**config.mk**
```make
export PLATFORM = ihp-sg13g2
export DESIGN_NAME = i2c_line_conditioner
export DESIGN_NICKNAME = d
export VERILOG_FILES = /design/src/rtl/i2c_line_conditioner.sv
export SDC_FILE = /design/constraint.sdc
export NUM_CORES = 1
export LEC_CHECK = 0
export BUFFER_PORTS_ARGS = -buffer_cell sg13g2_buf_2
export CAP_MARGIN = 5
export CORE_ASPECT_RATIO = 0.9
export CORE_UTILIZATION = 50
export CTS_BUF_LIST = sg13g2_buf_4 sg13g2_buf_8
export DETAILED_ROUTE_END_ITERATION = 8
export PLACE_DENSITY = 0.76
export SLEW_MARGIN = 5
export SYNTH_ARGS = -nofsm -noshare
export SYNTH_HDL_FRONTEND = slang
export SYNTH_SLANG_ARGS = --single-unit
```
**constraint.sdc**
```tcl
create_clock -name clk -period 4.3 [get_ports clk]
set_clock_uncertainty 0.15 [all_clocks]
set_input_delay 0.86 -clock clk [delete_from_list [all_inputs] [get_ports clk]]
set_output_delay 0.86 -clock clk [all_outputs]
set_load 0.05 [all_outputs]
```
**src/rtl/i2c_line_conditioner.sv**
```systemverilog
// i2c_line_conditioner
// Conditions raw SCL/SDA pad values for an I2C slave or monitor:
// two-flop synchronisers, per-line glitch filters, registered SCL edge
// strobes, START/STOP detection and a bus-state FSM with an SCL-low
// timeout. All logic runs on clk; rst_n is asynchronous, active-low.

module i2c_line_conditioner #(
  parameter int FILTER_CYCLES  = 3,        // 1..15
  parameter int TIMEOUT_CYCLES = 1250000   // >= 2
) (
  input  logic clk,
  input  logic rst_n,
  input  logic scl_raw,
  input  logic sda_raw,
  output logic scl_f,
  output logic sda_f,
  output logic scl_rise,
  output logic scl_fall,
  output logic start_det,
  output logic stop_det,
  output logic bus_busy,
  output logic bus_timeout
);

  // Low-time counter width and its saturation value.
  localparam int              LW      = $clog2(TIMEOUT_CYCLES + 1);
  localparam logic [LW-1:0]   TO_MAX  = LW'(TIMEOUT_CYCLES);
  localparam logic [LW-1:0]   LOW_ONE = LW'(1);

  // Filter counter value at which the next differing cycle commits.
  localparam logic [3:0]      FC_LAST = 4'(FILTER_CYCLES - 1);

  // Bus FSM encoding.
  localparam logic [1:0] ST_IDLE    = 2'd0;
  localparam logic [1:0] ST_BUSY    = 2'd1;
  localparam logic [1:0] ST_TIMEOUT = 2'd2;

  // Line index 0 is SCL, index 1 is SDA.
  logic [1:0] w_raw;
  logic [1:0] w_filt;        // current filtered value per line
  logic [1:0] w_filt_next;   // filtered value after the coming edge

  assign w_raw = {sda_raw, scl_raw};

  // ------------------------------------------------------------------
  // Per-line synchroniser and glitch filter.
  // ------------------------------------------------------------------
  generate
    for (genvar gi = 0; gi < 2; gi++) begin : g_line
      logic       r_sync1;
      logic       r_sync2;
      logic       r_filt;
      logic [3:0] r_fcnt;
      logic       w_line_filt_next;
      logic [3:0] w_line_fcnt_next;

      // Filter decision: count consecutive disagreeing cycles; commit the
      // synchronised value on the FILTER_CYCLES-th one, restart otherwise.
      always_comb begin
        w_line_filt_next = r_filt;
        w_line_fcnt_next = 4'd0;
        if (r_sync2 != r_filt) begin
          if (r_fcnt == FC_LAST) begin
            w_line_filt_next = r_sync2;
          end else begin
            w_line_fcnt_next = r_fcnt + 4'd1;
          end
        end
      end

      // Synchroniser, filter counter and filtered value; idle bus level is 1.
      always_ff @(posedge clk or negedge rst_n) begin
        if (!rst_n) begin
          r_sync1 <= 1'b1;
          r_sync2 <= 1'b1;
          r_filt  <= 1'b1;
          r_fcnt  <= 4'd0;
        end else begin
          r_sync1 <= w_raw[gi];
          r_sync2 <= r_sync1;
          r_filt  <= w_line_filt_next;
          r_fcnt  <= w_line_fcnt_next;
        end
      end

      assign w_filt[gi]      = r_filt;
      assign w_filt_next[gi] = w_line_filt_next;
    end
  endgenerate

  // ------------------------------------------------------------------
  // Edge and condition strobes. They are computed from the current and
  // next filtered values so that each strobe is high in the very first
  // cycle the filtered line shows its new level.
  // ------------------------------------------------------------------
  logic w_scl_cur;
  logic w_scl_nxt;
  logic w_sda_cur;
  logic w_sda_nxt;

  assign w_scl_cur = w_filt[0];
  assign w_scl_nxt = w_filt_next[0];
  assign w_sda_cur = w_filt[1];
  assign w_sda_nxt = w_filt_next[1];

  logic r_scl_rise;
  logic r_scl_fall;
  logic r_start_det;
  logic r_stop_det;

  // START/STOP need SCL steady high across the SDA edge, so a coincident
  // SCL change yields only the SCL strobe.
  always_ff @(posedge clk or negedge rst_n) begin
    if (!rst_n) begin
      r_scl_rise  <= 1'b0;
      r_scl_fall  <= 1'b0;
      r_start_det <= 1'b0;
      r_stop_det  <= 1'b0;
    end else begin
      r_scl_rise  <= ~w_scl_cur &  w_scl_nxt;
      r_scl_fall  <=  w_scl_cur & ~w_scl_nxt;
      r_start_det <=  w_scl_cur &  w_scl_nxt &  w_sda_cur & ~w_sda_nxt;
      r_stop_det  <=  w_scl_cur &  w_scl_nxt & ~w_sda_cur &  w_sda_nxt;
    end
  end

  // ------------------------------------------------------------------
  // Bus FSM with SCL-low timeout.
  // ------------------------------------------------------------------
  logic [1:0]    r_state;
  logic [1:0]    w_state_next;
  logic [LW-1:0] r_low_cnt;
  logic [LW-1:0] w_low_cnt_next;

  // Next-state and low-time counter. The counter only runs in BUSY and is
  // zeroed on every transition, so it starts fresh after each state change.
  always_comb begin
    w_state_next   = r_state;
    w_low_cnt_next = r_low_cnt;
    case (r_state)
      ST_IDLE: begin
        w_low_cnt_next = '0;
        if (r_start_det) begin
          w_state_next = ST_BUSY;
        end
      end
      ST_BUSY: begin
        if (r_stop_det) begin
          w_state_next   = ST_IDLE;
          w_low_cnt_next = '0;
        end else if (r_low_cnt == TO_MAX) begin
          w_state_next   = ST_TIMEOUT;
          w_low_cnt_next = '0;
        end else if (w_scl_cur) begin
          w_low_cnt_next = '0;
        end else begin
          w_low_cnt_next = r_low_cnt + LOW_ONE;
        end
      end
      ST_TIMEOUT: begin
        w_low_cnt_next = '0;
        if (r_stop_det) begin
          w_state_next = ST_IDLE;
        end else if (r_start_det) begin
          w_state_next = ST_BUSY;
        end
      end
      default: begin
        w_state_next   = ST_IDLE;
        w_low_cnt_next = '0;
      end
    endcase
  end

  // FSM state and low-time counter registers.
  always_ff @(posedge clk or negedge rst_n) begin
    if (!rst_n) begin
      r_state   <= ST_IDLE;
      r_low_cnt <= '0;
    end else begin
      r_state   <= w_state_next;
      r_low_cnt <= w_low_cnt_next;
    end
  end

  // ------------------------------------------------------------------
  // Outputs.
  // ------------------------------------------------------------------
  assign scl_f       = w_filt[0];
  assign sda_f       = w_filt[1];
  assign scl_rise    = r_scl_rise;
  assign scl_fall    = r_scl_fall;
  assign start_det   = r_start_det;
  assign stop_det    = r_stop_det;
  assign bus_busy    = (r_state != ST_IDLE);
  assign bus_timeout = (r_state == ST_TIMEOUT);

endmodule

```
==> results.yml <==
timing:
  final_max_slew_viol_count: 0
  rsz0062_at_grt: "false"
  worst_slew_margin_rel: 0.832
  fin_tns_setup_ns: 0
  timing.final.hold_violations: 0
  fanout_violations: 0
  worst_slew_pin_slew_ns: 0.421
  finalCritPeriodShare: 0.411
  max_clock_freq_mhz: 566
  fin_crit_ns: 1.77
  setup_viol: 0
worst_setup_path:
  timing.setup.critical_path_class: "reg2out"
  worst_setup_path_start_kind: "register"
  worst_setup_path_end_kind: "output port"
  worst_path_max_delay_cell: "dfrbpq_1"
  cp_data_arrival_time_ns: 0.76
  crit_path_cell_trace: "nor2b_1, buf_2"
  worst_path_largest_cell_delay_ns: 0.23
  cp.required_ns: 3.29
  worst-path-max-fanout: 5
routing:
  route.detailed.vias_per_inst: 6.20
  drtPass1Iterations: 4
  drtAntennaViolNets: 0
  drt_iter0_drc: 60
  drcViolationCount: 0
  routedWlPerCell_um: 21.8
  route.final.wire_length_mm: 4.84
  via_count: 1377
clock_network:
  cts.reportedPaths.clkPinSlew_ns: 0.04
  cts.repair.resized: 0
  tritoncts: "done"
  clock_latency_of_the_later_clocked_register_in_the_worst_skew_pair_ns: 0.23
  cts_sinks: 41
  cts_root_buf: "buf_4"
  cts-root-to-sink-buffers: 2
  cts_made_buffers: 9
  post_cts_hold_buffer_count: 0
  cts.repair_timing.setup_buffer_count: 0
  htreeDepth: 3
global_route:
  grt_pass1_wl_mm: 7.96
  gr-usage-all-layers: 0.0524
  grt_max_degree: 9
  antenna_found_initial: 0
  residual_overflow_from_global_routing: 0
  number_of_global_route_vias_before_repair: 1349
yosys:
  ys_types: 27
  synth_warnings: 1
  synth_simple_gate_area_frac: 0.250
  synth_cells: 190
  syn_nets: 194
  synth_largest_area_cell: "dfrbpq_1"
  postSynth.topFlopCell: "dfrbpq_1"
  postSynthRegisterBits: 41
  post_synth_mux_area_share: 0
  synth_top_area_share: 0.574
  post_synth_main_area_contributors: "dfrbpq_1 57%, xnor2_1 5.8%, nor2_1 4.6%"
  dominant_combinational_cell_family_by_area_after_synthesis: "simple AND/OR/NAND/NOR gates"
  synthTopCellsByCount: "41 x dfrbpq_1, 22 x nor2_1, 16 x inv_1"
  synth_compound_area_frac: 0.0488
  cell_with_the_most_instances_after_synthesis: "dfrbpq_1"
  yosys.area_share.xor_xnor: 0.0913
  syn-mean-instance-area_um2: 18.4
  synth.yosys.seq_area_share: 0.574
  post_synth_instance_area_um2: 3500
cells_and_area:
  drive_above_1_share: 0.113
  finalCoreUtilization: 0.571
  final_net_count: 221
  area_delta_synth_final_pct: 8.51
  filler_cell_count: 365
  antenna-diode-count: 0
floorplan:
  floorplan.die.height_um: 114
  tapcell.inserted: 0
  floorplan.die.width_um: 123
  area_inside_the_core_boundary_um2: 6640
  die_area_um2: 14100
  design.portCount: 12
  standard_cell_row_count: 20
  initial_utilization: 0.527
placement:
  port_buffers: 11
  detailedPlacementHpwl_mm: 3.49
  gpl.final_weighted_congestion: 0.469
power_and_ir_drop:
  seq_power_share: 0.673
  clkPwrFrac: 0.186
  power_switching_w: 0.000193
  power_density_nw_per_um2: 234
  vdd_ir_drop_max_uv: 3570
  power.leakage_nw: 191
  p_sw_frac: 0.217
  intPower_w: 0.000695
  comb_power_share: 0.140
worst_hold_path:
  worstHoldPathType: "reg2reg"
run:
  cap_violations: 0
outcome:
  run_status: "completed"
==> path summary, 6_finish.rpt <==
| path | startpoint | end | slack (ns) | depth (start not counted) |
|---|---|---|---|---|
| min in group asynchronous | rst_n | g_line[1].r_sync1 | 0.70 | 1 |
| hold / removal | g_line[0].r_sync1 | g_line[0].r_sync2 | 0.05 | 0 |
| setup / recovery | r_state[1] | bus_timeout | 2.53 | 2 |
| max in group asynchronous | rst_n | r_low_cnt[15] | 2.55 | 4 |
| setup reg to reg | r_low_cnt[0] | r_low_cnt[20] | 2.64 | 5 |
| hold reg to reg | g_line[0].r_sync1 | g_line[0].r_sync2 | 0.05 | 0 |
==> metal layers <==
layer   wire, um  up-vias  GRT usage  share of wire
Metal1         -      754          -              -
Metal2      2700      600      0.144           0.56
Metal3      2050       23     0.0767           0.42
Metal4        96        0          0          0.020
Metal5         0        -          0              0
==> sequential cells by signal, indices dropped and copies added, names as in the netlist <==
name            cells
g_line.r_sync1      2
sda_f               1
r_low_cnt          21
scl_fall            1
g_line.r_fcnt       8
scl_f               1
r_state             2
stop_det            1
scl_rise            1
g_line.r_sync2      2
start_det           1
==> area by class of cell <==
type	count	area (um^2)	share of cell area
multi-input cells	129	1360	0.360
inverters	16	87.1	0.0230
repair buffers	20	165	0.0435
clock inverters	7	38.1	0.0100
clock buffers	9	131	0.0344
flip-flops and latches	41	2010	0.529
==> cells in the final DEF (no fill, tap or decap), drive strengths merged, types with 7 or more instances in the layout <==
cell / netlist / final
o21ai: 10 / 10
nand4: 9 / 9
or3: 7 / 7
nor3: 13 / 13
dfrbpq: 41 / 41
xnor2: 14 / 14
nor4: 7 / 7
buf: 4 / 29
inv: 16 / 23
nand2: 8 / 8
nor2: 22 / 22
nand3: 8 / 8
xor2: 8 / 8
==> cells by family after synthesis <==
family | count (synthesis)
DFF | 41
xor gates and xnor gates | 22
buffers and inverters | 20
and+or+nand+nor | 90
AOI/OAI and AO/OA | 17
==> power groups by stage <==
| stage | clock network, W | registers [W] | logic, W |
|---|---|---|---|
| after floorplan | 0 | 0.000603 | 0.0000863 |
| after global placement | 0 | 0.000603 | 0.000124 |
| after detailed placement | 0 | 0.000604 | 0.000126 |
| after CTS | 0.000170 | 0.000598 | 0.000127 |
| after global routing | 0.000183 | 0.000603 | 0.000138 |
| final | 0.000165 | 0.000598 | 0.000125 |
==> worst max-delay path: cells and delay by family (launching register included) <==
family	cells	cell delay [ns]
buffers and inverters	1	0.16
AND/OR/NAND/NOR	1	0.14
flip-flops	1	0.23
==> through the flow <==
| step | std cells | power (W) | setup WS (ns) | hold slack (ns) | area [um^2] |
|---|---|---|---|---|---|
| 4_1_cts | 222 | 0.000895 | 2.52 | 0.0465 | 3790 |
| 3_3_place_gp | 206 | 0.000727 | 2.32 | 0.0369 | 3630 |
| 5_1_grt | 222 | 0.000923 | 2.46 | 0.0553 | 3790 |
| 2_1_floorplan | 190 | 0.000690 | 2.71 | 0.0336 | 3500 |
| 6_report | 222 | 0.000888 | 2.53 | 0.0461 | 3790 |
| 3_5_place_dp | 206 | 0.000730 | 2.30 | 0.0374 | 3630 |
No activity file was read; power rests on OpenSTA's default activity.
